$ cat config.mk
export PLATFORM = ihp-sg13g2
export DESIGN_NAME = clk_counter_leds_mode_ctrl
export DESIGN_NICKNAME = d
export VERILOG_FILES = /design/src/rtl/clk_counter_leds_mode_ctrl.sv
export SDC_FILE = /design/constraint.sdc
export NUM_CORES = 1
export LEC_CHECK = 0
export BUFFER_PORTS_ARGS = -buffer_cell sg13g2_buf_2
export CELL_PAD_IN_SITES_DETAIL_PLACEMENT = 2
export CELL_PAD_IN_SITES_GLOBAL_PLACEMENT = 2
export CORE_UTILIZATION = 39
export DETAILED_ROUTE_END_ITERATION = 12
export GPL_TIMING_DRIVEN = 0
export PLACE_DENSITY = 0.84
export SLEW_MARGIN = 20
export SYNTH_ARGS = -nofsm -noshare
export SYNTH_HDL_FRONTEND = slang
export SYNTH_SLANG_ARGS = --single-unit
$ cat constraint.sdc
create_clock -name EXTCLK -period 1.5 [get_ports EXTCLK]
set_input_delay 0.225 -clock EXTCLK [delete_from_list [all_inputs] [get_ports EXTCLK]]
set_output_delay 0.225 -clock EXTCLK [all_outputs]
set_load 0.02 [all_outputs]
$ cat src/rtl/clk_counter_leds_mode_ctrl.sv
// Button-driven display mode controller for the DE0-Nano green LEDs: owns the
// free-running clock counter and cycles COUNT -> PAUSE -> SCAN on each KEY[1] press.
module clk_counter_leds_mode_ctrl #(
  parameter int unsigned EXT_CLOCK_FREQ   = 50_000_000,
  parameter int unsigned DEBOUNCE_CYCLES  = 1_000_000,
  parameter int unsigned SCAN_TICK_CYCLES = 5_000_000
) (
  input  logic       EXTCLK,
  input  logic [1:0] KEY,
  output logic [7:0] LEDG
);

  localparam int DB_W   = $clog2(DEBOUNCE_CYCLES + 1);
  localparam int TICK_W = $clog2(SCAN_TICK_CYCLES + 1);
  localparam logic [DB_W-1:0]   DB_LAST   = DB_W'(DEBOUNCE_CYCLES - 1);
  localparam logic [TICK_W-1:0] TICK_LAST = TICK_W'(SCAN_TICK_CYCLES - 1);

  if (EXT_CLOCK_FREQ == 0 || DEBOUNCE_CYCLES < 2 || SCAN_TICK_CYCLES < 1) begin : g_param_check
    $error("clk_counter_leds_mode_ctrl: illegal parameter values");
  end

  typedef enum logic [1:0] {
    ST_COUNT = 2'd0,
    ST_PAUSE = 2'd1,
    ST_SCAN  = 2'd2
  } state_t;

  typedef enum logic {
    DIR_UP   = 1'b0,
    DIR_DOWN = 1'b1
  } dir_t;

  logic              rst_n;
  logic              key_meta;
  logic              key_sync;
  logic              key_db;
  logic [DB_W-1:0]   db_cnt;
  logic              press;
  state_t            state_q;
  state_t            state_d;
  logic [31:0]       clk_counter;
  logic [2:0]        scan_pos;
  dir_t              scan_dir;
  logic [TICK_W-1:0] tick_cnt;
  logic              scan_tick;

  assign rst_n = KEY[0];

  // Synchronizer and debouncer; flops reset to the released level (1) so a
  // button held through reset must be re-qualified before it counts as a press.
  always_ff @(posedge EXTCLK or negedge rst_n) begin
    if (!rst_n) begin
      key_meta <= 1'b1;
      key_sync <= 1'b1;
      key_db   <= 1'b1;
      db_cnt   <= '0;
    end else begin
      // NOTE: non-blocking assignments let key_sync sample the old key_meta,
      // giving the two-stage synchronizer its intended delay.
      key_meta <= KEY[1];
      key_sync <= key_meta;
      if (key_sync == key_db) begin
        db_cnt <= '0;
      end else if (db_cnt == DB_LAST) begin
        key_db <= key_sync;
        db_cnt <= '0;
      end else begin
        db_cnt <= db_cnt + 1'b1;
      end
    end
  end

  // Strobe on the same edge that commits a 1 -> 0 debounced transition.
  assign press     = (key_sync != key_db) && (db_cnt == DB_LAST) && !key_sync;
  assign scan_tick = (tick_cnt == TICK_LAST);

  always_ff @(posedge EXTCLK or negedge rst_n) begin
    if (!rst_n) state_q <= ST_COUNT;
    else        state_q <= state_d;
  end

  // NOTE: default assignment first so every path drives state_d and no latch forms.
  always_comb begin
    state_d = state_q;
    if (press) begin
      case (state_q)
        ST_COUNT: state_d = ST_PAUSE;
        ST_PAUSE: state_d = ST_SCAN;
        ST_SCAN:  state_d = ST_COUNT;
        default:  state_d = ST_COUNT;
      endcase
    end
  end

  always_ff @(posedge EXTCLK or negedge rst_n) begin
    if (!rst_n) begin
      clk_counter <= '0;
      scan_pos    <= '0;
      scan_dir    <= DIR_UP;
      tick_cnt    <= '0;
      LEDG        <= '0;
    end else begin
      if (state_q != ST_PAUSE) clk_counter <= clk_counter + 32'd1;

      if (state_q == ST_PAUSE && press) begin
        scan_pos <= '0;
        scan_dir <= DIR_UP;
        tick_cnt <= '0;
      end else if (state_q == ST_SCAN && !press) begin
        // A press on a tick edge leaves SCAN, so that tick is dropped.
        if (scan_tick) begin
          tick_cnt <= '0;
          if (scan_dir == DIR_UP) begin
            if (scan_pos == 3'd7) begin
              scan_dir <= DIR_DOWN;
              scan_pos <= 3'd6;
            end else begin
              scan_pos <= scan_pos + 3'd1;
            end
          end else begin
            if (scan_pos == 3'd0) begin
              scan_dir <= DIR_UP;
              scan_pos <= 3'd1;
            end else begin
              scan_pos <= scan_pos - 3'd1;
            end
          end
        end else begin
          tick_cnt <= tick_cnt + 1'b1;
        end
      end

      LEDG <= (state_q == ST_SCAN) ? (8'b1 << scan_pos) : clk_counter[31:24];
    end
  end

endmodule

; ---- Yosys cells after proc, flatten, opt, wreduce, memory -nomap -nowiden
; Index checks and enable logic that the tools add are counted.
[word_totals]
out_inout_bits = 8
register_bits = 92
wordCells = 56
in_bits = 3
[classes]
n_mux = 19
shift = 1
bitwise_logic = 1
n_addsub = 5
eq_ne = 8
n_reduce_logical = 12
[op_table]
columns = op, count
row1 = 2-to-1 mux 23 bit, 3
row2 = 2-to-1 mux 20 bit, 2
row3 = "adder 32 x 1 -> 32 bit, second input constant", 1
row4 = "adder 23 x 1 -> 23 bit, second input constant", 1
row5 = "== test 23 bit, second input constant", 1
row6 = "adder 20 x 1 -> 20 bit, second input constant", 1
row7 = "== test 20 bit, second input constant", 1
row8 = 2-to-1 mux 3 bit, 6
row9 = 2-to-1 mux 8 bit, 1
row10 = "left shift 1 x 3 -> 8 bit, first input constant", 1
row11 = 2-to-1 mux 1 bit, 6
row12 = logical AND 1 bit, 4
row13 = one-hot mux 2 bit (2 select lines), 1
row14 = AND reduction 2 bit, 2
row15 = nonzero test 2 bit, 2
row16 = "adder 3 x 1 -> 3 bit, second input constant", 1
row17 = "== test 3 bit, second input constant", 1
row18 = zero test 3 bit, 1
row19 = "subtractor 3 x 1 -> 3 bit, second input constant", 1
row20 = "== test 2 x 1 -> 1 bit, second input constant", 1
row21 = "== test 2 bit, second input constant", 1
row22 = zero test 1 bit, 2
row23 = zero test 2 bit, 1
row24 = "!= test 2 x 1 -> 1 bit, second input constant", 1
row25 = 3 further kinds, 3

; ---- Depth between registers and ports, before layout
; Gate-level depths: netlist of run 1.
[logic_depth]
ltp_word = 7
ltp_mapped = 10
mapped_depth_nobuf = 6

; ---- Worst setup path before layout of run 1
; No wires, ideal clock.
[synth_path]
path_kind = reg2reg
start = register db_cnt[10]
end = register tick_cnt[18]
arrival_time_ps = 1246
period_less_slack_ps = 1373
slack_ps = 127
stages_incl_launch_ff = 9
setup_time_ps = 127
path_cell_list = dfrbpq_1 > nor4_2 > nand4_1 > or4_1 > buf_4 > a21oi_2 > buf_8 > o21ai_1 > a21oi_1
[synth_between]
elab_chain_cells = 6
word_cells_on_any_way = 8
cone_classes = eq/ne: 1 / mux: 1 / reduce/logical: 6
[synth_rtl]
columns = element, line
row1 = from (decl), 37  ; logic [DB_W-1:0] db_cnt;
row2 = from (signal assigned), 68  ; db_cnt <= db_cnt + 1'b1;
row3 = == test 20 bit (*), 74  ; assign press = (key_sync != key_db) && (db_cnt == DB_LAST) && !key_sync;
row4 = logical AND 1 bit (*) (2 in series), 74
row5 = zero test 1 bit, 109  ; end else if (state_q == ST_SCAN && !press) begin
row6 = logical AND 1 bit, 109
row7 = nonzero test 2 bit (no line), -
row8 = to (signal assigned), 129  ; tick_cnt <= tick_cnt + 1'b1;
row9 = to (decl), 44  ; logic [TICK_W-1:0] tick_cnt;
; Every way passes the cells marked *; elsewhere a longest branch is shown, timed or not.
; A chain may end at the register's enable or synchronous reset.

; ---- Final worst setup path of run 1
[layout_path]
start = register db_cnt[11]
end = register tick_cnt[5]
; The elaborated chain is that of the path after synthesis.

==> results.toml, run 1 <==
[power]
ir_drop_mv = 14.2
p_leak_nw = 739
pwr_density_cell_nw_per_um2 = 578

[setup_path]
rrSetupSlack_ns = -0.05
reg2reg_depth = 10
rr_startpoint = "db_cnt[11]"
crit_type = "reg -> reg"
critPathCaptureType = "flip-flop"
r2r_end = "tick_cnt[5]"
cp.required_ns = 1.68
worstPathArrival_ns = 1.73
critPathLaunchType = "flip-flop"
crit_fanout = 4

[floorplanning]
initial_core_util = 0.398
taps = 0
coreArea_um2 = 21000
die_h_um = 181
die-width_um = 181
io_pins = 11
dieArea_um2 = 32800
fp-row-count = 38

[run]
cap_violations = 0

[run_status]
status = "finished with violations"
violations = "fanout limit, setup timing"

[yosys]
synth.distinct_cells = 32
synthMuxAreaShare = 0.00871
synth_comb_area_leader = "simple AND/OR/NAND/NOR gates"
syn_inst = 468
synth_compound_area_frac = 0.0644
syn_nets = 471
synth-seq-cells = 92
synth_warnings = 1
seq_area_frac_synth = 0.541
yosys.area_share.simple = 0.243
yosys.area_share.xor_xnor = 0.101
synthFlopType = "dfrbpq_1"
synth_area_per_cell_um2 = 17.8
netlist_area_um2 = 8340

[sta]
min_period_over_period = 1.04
clock.fmax_mhz = 643
skew_ns = 0.00362
period_needed_ns = 1.55
grt_setup_unrepaired = "yes"
setup_violations = 11
drv_slew = 0
worst_slack_ns = -0.0546
slew_headroom = 0.901
worst_pin_slew_ns = 0.248
hold_violations = 0
drv_fanout = 1

[clocking]
hold_buffers = 0
cts_tree = "done"
clkTransAtPathRegs_ns = 0.03
clock_latency_ns = 0.29
cts.sinks = 92
cts_buffer_depth = 2
cts-root-buf = "buf_8"
htree_num_levels = 4
numCtsBuffers = 17

[routing]
finalWirelength_um = 18900
antenna_left = 0
firstDrtPassIters = 4
vias = 3835
drc = 0
drt_iter0_drc = 199
wl_per_cell_um = 33.5
viasPerCell = 6.79

[grt]
grt_pass1_vias = 3994
grt_pass1_wl_um = 28800
overflow = 0
grt_util_all_layers = 0.0763
grt_max_degree = 17
antenna_found_initial = 0

[layout]
nets = 566
fillers = 1279
drive_gt1_frac = 0.172
fin_area_um2 = 10000
layout_commonest_cell = "dfrbpq_1"
area_growth_pct = 20.0
antenna_cells = 0
postLayoutCoreUtil = 0.477
final_cell_mix = "dfrbpq_1 (80), buf_1 (66), nor2_1 (35)"

[placed_design]
gp_congestion = 0.460
io_buffers = 10
place_hpwl_um = 11600
placed_area_um2 = 8620

[worst_hold_path]
hold_start = "KEY[1]"
hold_end = "key_meta"
min_path_cells = 2
hold_path_class = "in -> reg"
-- power by group --
part	internal (mW)	switching [mW]	total [mW]
Combinational	0.0137	0.0462	0.0599
Clock	1.60	0.791	2.39
Sequential	3.32	0.00543	3.32
Total	4.93	0.843	5.78
-- repair_timing --
action	in CTS	in global routing
setup buffers	24	20
pin swaps	20	37
endpoints found under the setup margin	35	45
gates resized for setup	37	28
cloned	0	0
-- metrics by stage --
stage	std cells	total power, mW	setup TNS [ns]	hold WS (ns)	setup WS, ns
final	565	5.78	-0.283	0.0385	-0.0546
after global routing	565	5.90	-2.46	0.0180	-0.155
after CTS	548	5.80	-0.427	0.0222	-0.0632
after detailed placement	505	3.41	-7.92	0.188	-0.622
after global placement	478	3.40	-9.82	0.189	-0.188
after floorplan	468	3.36	0	0.184	0.127
-- Yosys cell counts, types with 4 or more instances --
cell type	number	area (um^2)
a21o_1	8	102
a21oi_1	10	90.7
and2_1	17	154
and3_1	4	50.8
and4_1	15	218
buf_1	22	160
buf_2	5	45.4
dfrbpq_1	92	4510
inv_1	17	92.5
mux2_1	4	72.6
nand2_1	39	283
nand2b_1	4	36.3
nand3_1	28	254
nand4_1	23	250
nor2_1	39	283
nor2b_1	6	54.4
nor3_1	12	109
nor4_1	8	87.1
o21ai_1	32	290
or3_1	4	50.8
xnor2_1	34	494
xor2_1	24	348
-- state kept, by name, summed over array words and instances (netlist names) --
| name | cells |
|---|---|
| clk_counter | 32 |
| tick_cnt | 23 |
| db_cnt | 20 |
| scan_pos | 3 |
| key_db | 1 |
| LEDG | 8 |
| key_meta | 1 |
| scan_dir | 1 |
| state_q | 2 |
| key_sync | 1 |
-- cells by family (layout without fill, tap and decap cells) --
| logic type | Yosys count | count (layout) |
|---|---|---|
| buffers and inverters | 47 | 144 |
| DFF | 92 | 92 |
| muxes | 4 | 4 |
| and+or+nand+nor | 213 | 213 |
| xor gates and xnor gates | 58 | 58 |
| AOI/OAI and AO/OA | 54 | 54 |
-- layout make-up --
class	instances	area, um^2	area share
repair buffers	80	767	0.0767
flip-flops and latches	92	4530	0.453
clock buffers	17	749	0.0749
clock inverters	4	21.8	0.00218
plain buffers	26	259	0.0259
inverters	17	92.5	0.00925
multi-input cells	329	3590	0.358
-- worst max-delay path, cell delays in order, from the launching register on --
cell,delay [ns]
dfrbpq_2,0.19
nor4_2,0.18
nand4_1,0.17
buf_1,0.10
or4_1,0.22
buf_8,0.11
a21oi_2,0.10
buf_1,0.11
buf_8,0.08
a21o_1,0.07
a21o_1,0.10
-- per-layer routing --
metal | global-route usage | wire, um | vias up | part of all wire
Metal1 | - | - | 1887 | -
Metal2 | 0.216 | 11300 | 1885 | 0.60
Metal5 | 0 | 0 | - | 0
Metal3 | 0.103 | 7240 | 63 | 0.38
Metal4 | 0.000547 | 335 | 0 | 0.018
-- worst max-delay path by stage --
stage / startpoint / end / slack (ns) / cells past startpoint
6_report: db_cnt[11] / tick_cnt[5] / -0.05 / 10
5_1_grt: db_cnt[11] / tick_cnt[5] / -0.15 / 10
4_1_cts: db_cnt[11] / tick_cnt[19] / -0.06 / 10
3_5_place_dp: db_cnt[10] / tick_cnt[11] / -0.62 / 10
3_3_place_gp: db_cnt[10] / tick_cnt[11] / -0.19 / 8
2_1_floorplan: db_cnt[10] / tick_cnt[18] / 0.13 / 8
No activity file was read; power rests on OpenSTA's default activity.
==> run 2: changes to the inputs <==
--- a/config.mk
+++ b/config.mk
@@ -8,9 +8,11 @@
 export BUFFER_PORTS_ARGS = -buffer_cell sg13g2_buf_2
 export CELL_PAD_IN_SITES_DETAIL_PLACEMENT = 2
 export CELL_PAD_IN_SITES_GLOBAL_PLACEMENT = 2
+export CORE_MARGIN = 25
 export CORE_UTILIZATION = 39
 export DETAILED_ROUTE_END_ITERATION = 12
 export GPL_TIMING_DRIVEN = 0
+export MAX_ROUTING_LAYER = Metal4
 export PLACE_DENSITY = 0.84
 export SLEW_MARGIN = 20
 export SYNTH_ARGS = -nofsm -noshare
==> results.toml, run 2 (synthesized netlist as in run 1, its figures left out) <==
[setup_path]
crit_fanout = 4
rr_startpoint = "db_cnt[11]"
critPathCaptureType = "flip-flop"
critPathLaunch = "db_cnt[11]"
reg2reg_depth = 10
r2r_end = "tick_cnt[19]"
crit_type = "reg -> reg"
rrSetupSlack_ns = -0.17
worstPathArrival_ns = 1.83
critPathLaunchType = "flip-flop"
cp.required_ns = 1.66
cp-endpoint = "tick_cnt[19]"

[routing]
antenna_left = 0
viasPerCell = 6.95
drt_iter0_drc = 301
drc = 0
firstDrtPassIters = 4
finalWirelength_um = 20200
wl_per_cell_um = 35.0
vias = 4022

[floorplanning]
taps = 0
initial_core_util = 0.399
die_h_um = 196
coreArea_um2 = 20900
die-width_um = 196
io_pins = 11
dieArea_um2 = 38500
fp-row-count = 38

[clocking]
clock_latency_ns = 0.30
htree_num_levels = 4
cts-root-buf = "buf_8"
hold_buffers = 0
clkTransAtPathRegs_ns = 0.03
cts_buffer_depth = 2
cts.sinks = 92
numCtsBuffers = 17
cts_tree = "done"

[layout]
fillers = 1270
largestRegisters = "clk_counter x32, tick_cnt x23, db_cnt x20"
drive_gt1_frac = 0.173
layout_commonest_cell = "dfrbpq_1"
final_cell_mix = "dfrbpq_1 (80), buf_1 (77), nor2_1 (37)"
antenna_cells = 0
top_register = "clk_counter"
seq_area_um2 = 4530
largest_register_ff_count = 32
fin_area_um2 = 10100
multiInputGateArea_um2 = 3590
area_growth_pct = 21.5
nets = 580

[sta]
drv_slew = 0
worst_pin_slew_ns = 0.277
slew_headroom = 0.889
min_period_over_period = 1.11
hold_violations = 0
drv_fanout = 1
skew_ns = 0.00513
setup_violations = 20
grt_setup_unrepaired = "yes"
period_needed_ns = 1.67
worst_slack_ns = -0.170
clock.fmax_mhz = 599

[power]
ir_drop_mv = 11.4
p_leak_nw = 728
finalPower_mw = 5.78
pwr_density_cell_nw_per_um2 = 570

[placed_design]
placed_area_um2 = 8620
io_buffers = 10
post-place-ws_ns = -0.561
place_hpwl_um = 11600
gp_congestion = 0.613

[grt]
grt_pass1_wl_um = 28300
grt_util_all_layers = 0.0864
grt_max_degree = 17
antenna_found_initial = 0
overflow = 0
grt_pass1_vias = 4098

[worst_hold_path]
hold_path_class = "in -> reg"

[run]
cap_violations = 0

[run_status]
status = "finished with violations"
violations = "fanout limit, setup timing"
run 2: cell types whose count changed in the layout (fill, tap and decap cells not counted), moves of 2 or more:
cell,change
buf_1,+11
nor2_1,+2
buf_2,+3
nor2_2,-2
run 2: repair_timing:
action,CTS,global route
endpoints found under the setup margin,35,38
endpoints found under the hold margin,0,0
setup buffers,29,37
pin swaps,15,22
resized for setup,25,43
run 2: worst min-delay path by stage:
stage	start	endpoint	slack, ns	cells after the start
6_report	KEY[1]	key_meta	0.04	2
5_1_grt	KEY[1]	key_meta	0.03	2
3_3_place_gp	key_meta	key_sync	0.19	0
3_5_place_dp	key_meta	key_sync	0.19	0
2_1_floorplan	key_meta	key_sync	0.18	0
4_1_cts	KEY[1]	key_meta	0.03	2
run 2: power by group:
part / switching, mW / internal (mW)
Combinational: 0.0469 / 0.0129
Sequential: 0.00581 / 3.32
Clock: 0.789 / 1.60
run 2: routing by layer:
metal   track usage  vias up  wire [um]
Metal1            -     1904          -
Metal2        0.172     2009      11900
Metal3       0.0866      109       7510
Metal4     0.000800        0        838
Metal5            -        -          0
run 2: metrics by stage:
step / utilization / std cells / setup TNS (ns) / hold slack, ns
after floorplan: - / 468 / 0 / 0.184
after global placement: 0.403 / 478 / -11.15 / 0.190
after detailed placement: 0.412 / 504 / -7.06 / 0.187
after CTS: 0.463 / 548 / 0 / 0.0329
after global routing: 0.485 / 579 / -4.49 / 0.0299
final: 0.485 / 579 / -1.54 / 0.0405
run 2: final cells by class:
class | count | area share
plain buffers | 24 | 0.0249
repair buffers | 96 | 0.0880
flip-flops and latches | 92 | 0.447
inverters | 17 | 0.00914
clock buffers | 17 | 0.0740
multi-input cells | 329 | 0.355
clock inverters | 4 | 0.00215
run 2: critical path: stages, from the launching register on:
cell      delay [ns]
dfrbpq_2        0.20
nor4_2          0.21
nand4_1         0.15
buf_2           0.12
buf_2           0.08
buf_8           0.07
or4_1           0.19
buf_2           0.11
a221oi_1        0.18
nand3b_1        0.14
o21ai_1         0.07
==> run 3: changes to the inputs <==
--- a/config.mk
+++ b/config.mk
@@ -5,15 +5,17 @@
 export SDC_FILE = /design/constraint.sdc
 export NUM_CORES = 1
 export LEC_CHECK = 0
+export ABC_AREA = 1
 export BUFFER_PORTS_ARGS = -buffer_cell sg13g2_buf_2
 export CELL_PAD_IN_SITES_DETAIL_PLACEMENT = 2
 export CELL_PAD_IN_SITES_GLOBAL_PLACEMENT = 2
 export CORE_MARGIN = 25
-export CORE_UTILIZATION = 39
+export CORE_UTILIZATION = 45
 export DETAILED_ROUTE_END_ITERATION = 12
 export GPL_TIMING_DRIVEN = 0
 export MAX_ROUTING_LAYER = Metal4
-export PLACE_DENSITY = 0.84
+export PLACE_DENSITY = 0.93
+export RECOVER_POWER = 25
 export SLEW_MARGIN = 20
 export SYNTH_ARGS = -nofsm -noshare
 export SYNTH_HDL_FRONTEND = slang
==> constraint.sdc (replaced) <==
create_clock -name EXTCLK -period 2.1 [get_ports EXTCLK]
set_input_delay 0.315 -clock EXTCLK [delete_from_list [all_inputs] [get_ports EXTCLK]]
set_output_delay 0.315 -clock EXTCLK [all_outputs]
set_load 0.02 [all_outputs]
==> results.toml, run 3 <==
[clocking]
clkTransAtPathRegs_ns = 0.04
clock_latency_ns = 0.34
cts-root-buf = "buf_4"
htree_num_levels = 4
cts.sinks = 92
numCtsBuffers = 17
cts_tree = "done"
hold_buffers = 0
cts_buffer_depth = 2

[worst_hold_path]
hold_path_class = "in -> reg"

[routing]
vias = 3557
wl_per_cell_um = 30.9
wl_metal2_um = 10400
drc = 0
antenna_left = 0
finalWirelength_um = 16900
firstDrtPassIters = 4
wl_metal4_um = 162
viasPerCell = 6.51
route.metal3.wl_um = 6340
drt_iter0_drc = 134
highest_layer = "Metal4"

[yosys]
synthTopCellsByArea = "dfrbpq_1 (58%), nor2_1 (6.0%), inv_1 (4.6%)"
syn_nets = 469
synthFlopType = "dfrbpq_1"
synth_area_per_cell_um2 = 16.7
synth.distinct_cells = 28
synth-seq-cells = 92
netlist_area_um2 = 7760
synth_top_cell_area_share = 0.581
yosysMostFrequentCell = "dfrbpq_1"
syn_inst = 466
yosysTopAreaCell = "dfrbpq_1"
synth_common_cells = "dfrbpq_1 (92), inv_1 (66), nor2_1 (64)"
synth_warnings = 1
seq_area_frac_synth = 0.581

[floorplanning]
initial_core_util = 0.462
io_pins = 11
taps = 0
die-width_um = 181
dieArea_um2 = 32900
die_h_um = 181
fp-row-count = 34
coreArea_um2 = 16800

[sta]
drv_slew = 0
clock.fmax_mhz = 493
worst_slack_ns = 0.0703
slew_headroom = 0.873
drv_fanout = 1
skew_ns = 0.00923
hold-worst-slack_ns = 0.0803
hold_violations = 0
setup_violations = 0
period_needed_ns = 2.03
min_period_over_period = 0.967
worst_pin_slew_ns = 0.318

[setup_path]
cp_slowest_cell = "dfrbpq_1"
critPathLaunchType = "flip-flop"
crit_type = "reg -> reg"
crit_fanout = 5
worstPathArrival_ns = 2.22
reg2reg_depth = 11
crit_top_cell = "nand3_1"
r2r_end = "tick_cnt[21]"
critPathLaunch = "tick_cnt[0]"
crit_path_cell_trace = "nand3_1, nor2_2, nand3_1, nor2_1, nand2_2, nor3_2, and2_1, nand3_1, nor2_2, nand2_1, o21ai_1"
rr_startpoint = "tick_cnt[0]"
rrSetupSlack_ns = 0.07
max_stage_delay_ns = 0.23
critPathCaptureType = "flip-flop"
cp-endpoint = "tick_cnt[21]"
cp.required_ns = 2.29

[layout]
largest_register_ff_count = 32
area_growth_pct = 11.9
antenna_cells = 0
top_register = "clk_counter"
nets = 547
fin_cells = 546
layout_commonest_cell = "dfrbpq_1"
fillers = 1042
postLayoutCoreUtil = 0.518
final_cell_mix = "dfrbpq_1 (92), inv_1 (68), nor2_1 (62)"
largestRegisters = "clk_counter x32, tick_cnt x23, db_cnt x20"
drive_gt1_frac = 0.112

[run]
cap_violations = 0

[power]
ir_drop_mv = 5.36
p_leak_nw = 534
finalPower_mw = 3.45
pwr_density_cell_nw_per_um2 = 398

[run_status]
status = "finished with violations"
violations = "fanout limit"

[placed_design]
post-place-ws_ns = -0.193
place_inst = 496
gp_congestion = 0.566
io_buffers = 10
place_hpwl_um = 11100

[grt]
grt_pass1_vias = 3697
grt_pass1_wl_um = 24300
overflow = 0
grt_max_degree = 17
grt_util_all_layers = 0.0872
antenna_found_initial = 0
## run 3: cell types whose count changed in the layout (fill, tap and decap cells not counted), sizes merged, moves of 13 or more
cell / delta
nand4: -15
nor3: +30
nor2: +25
xnor2: -20
and4: -14
xor2: -14
buf: -59
and2: -13
inv: +50
## run 3: kinds of logic after synthesis
logic type      count (synthesis)  share of synthesized area
buf+inv                        69                     0.0496
simple gates                  227                      0.259
mux                             1                    0.00234
compound gates                 53                     0.0638
flops                          92                      0.581
xor+xnor                       24                     0.0449
## run 3: worst min path at each step
stage,from,end,slack [ns],cells past startpoint
2_1_floorplan,key_meta,key_sync,0.18,0
3_3_place_gp,key_meta,key_sync,0.19,0
3_5_place_dp,key_meta,key_sync,0.19,0
4_1_cts,KEY[1],key_meta,0.06,2
5_1_grt,KEY[1],key_meta,0.05,2
6_report,KEY[1],key_meta,0.08,2
## run 3: through the flow
stage	TNS, ns	cell area [um^2]
floorplan	0	7760
global placement	0	7850
detailed placement	-1.04	8000
CTS	0	8450
global route	-0.603	8680
finish	0	8680
## run 3: worst max-delay path: cells and delay by family (launching register included)
kind	cells	cell delay [ns]
simple gates	10	1.48
flops	1	0.23
compound gates	1	0.16
## run 3: timing repair
| item | CTS | global route |
|---|---|---|
| pin swaps | 2 | 13 |
| setup endpoints to repair | 10 | 21 |
| setup buffers | 3 | 26 |
| resized for setup | 5 | 9 |
## run 3: report_power, final
group          internal (mW)  switching, mW  total [mW]
Sequential              2.36        0.00267        2.37
Clock                  0.581          0.464        1.05
Combinational        0.00779         0.0338      0.0417
## run 3: cell type report
type                            count  area (um^2)  area share
Timing Repair Buffer               59          472      0.0543
Clock inverter                      4         21.8     0.00251
Buffer                              2         14.5     0.00167
Sequential cell                    92         4510       0.519
Clock buffer                       17          392      0.0451
Inverter                           67          377      0.0435
Multi-Input combinational cell    305         2900       0.334
## run 3: layer usage
metal,up-vias,global-route usage
Metal1,1776,-
Metal4,0,0
Metal2,1749,0.178
Metal5,-,-
Metal3,32,0.0847
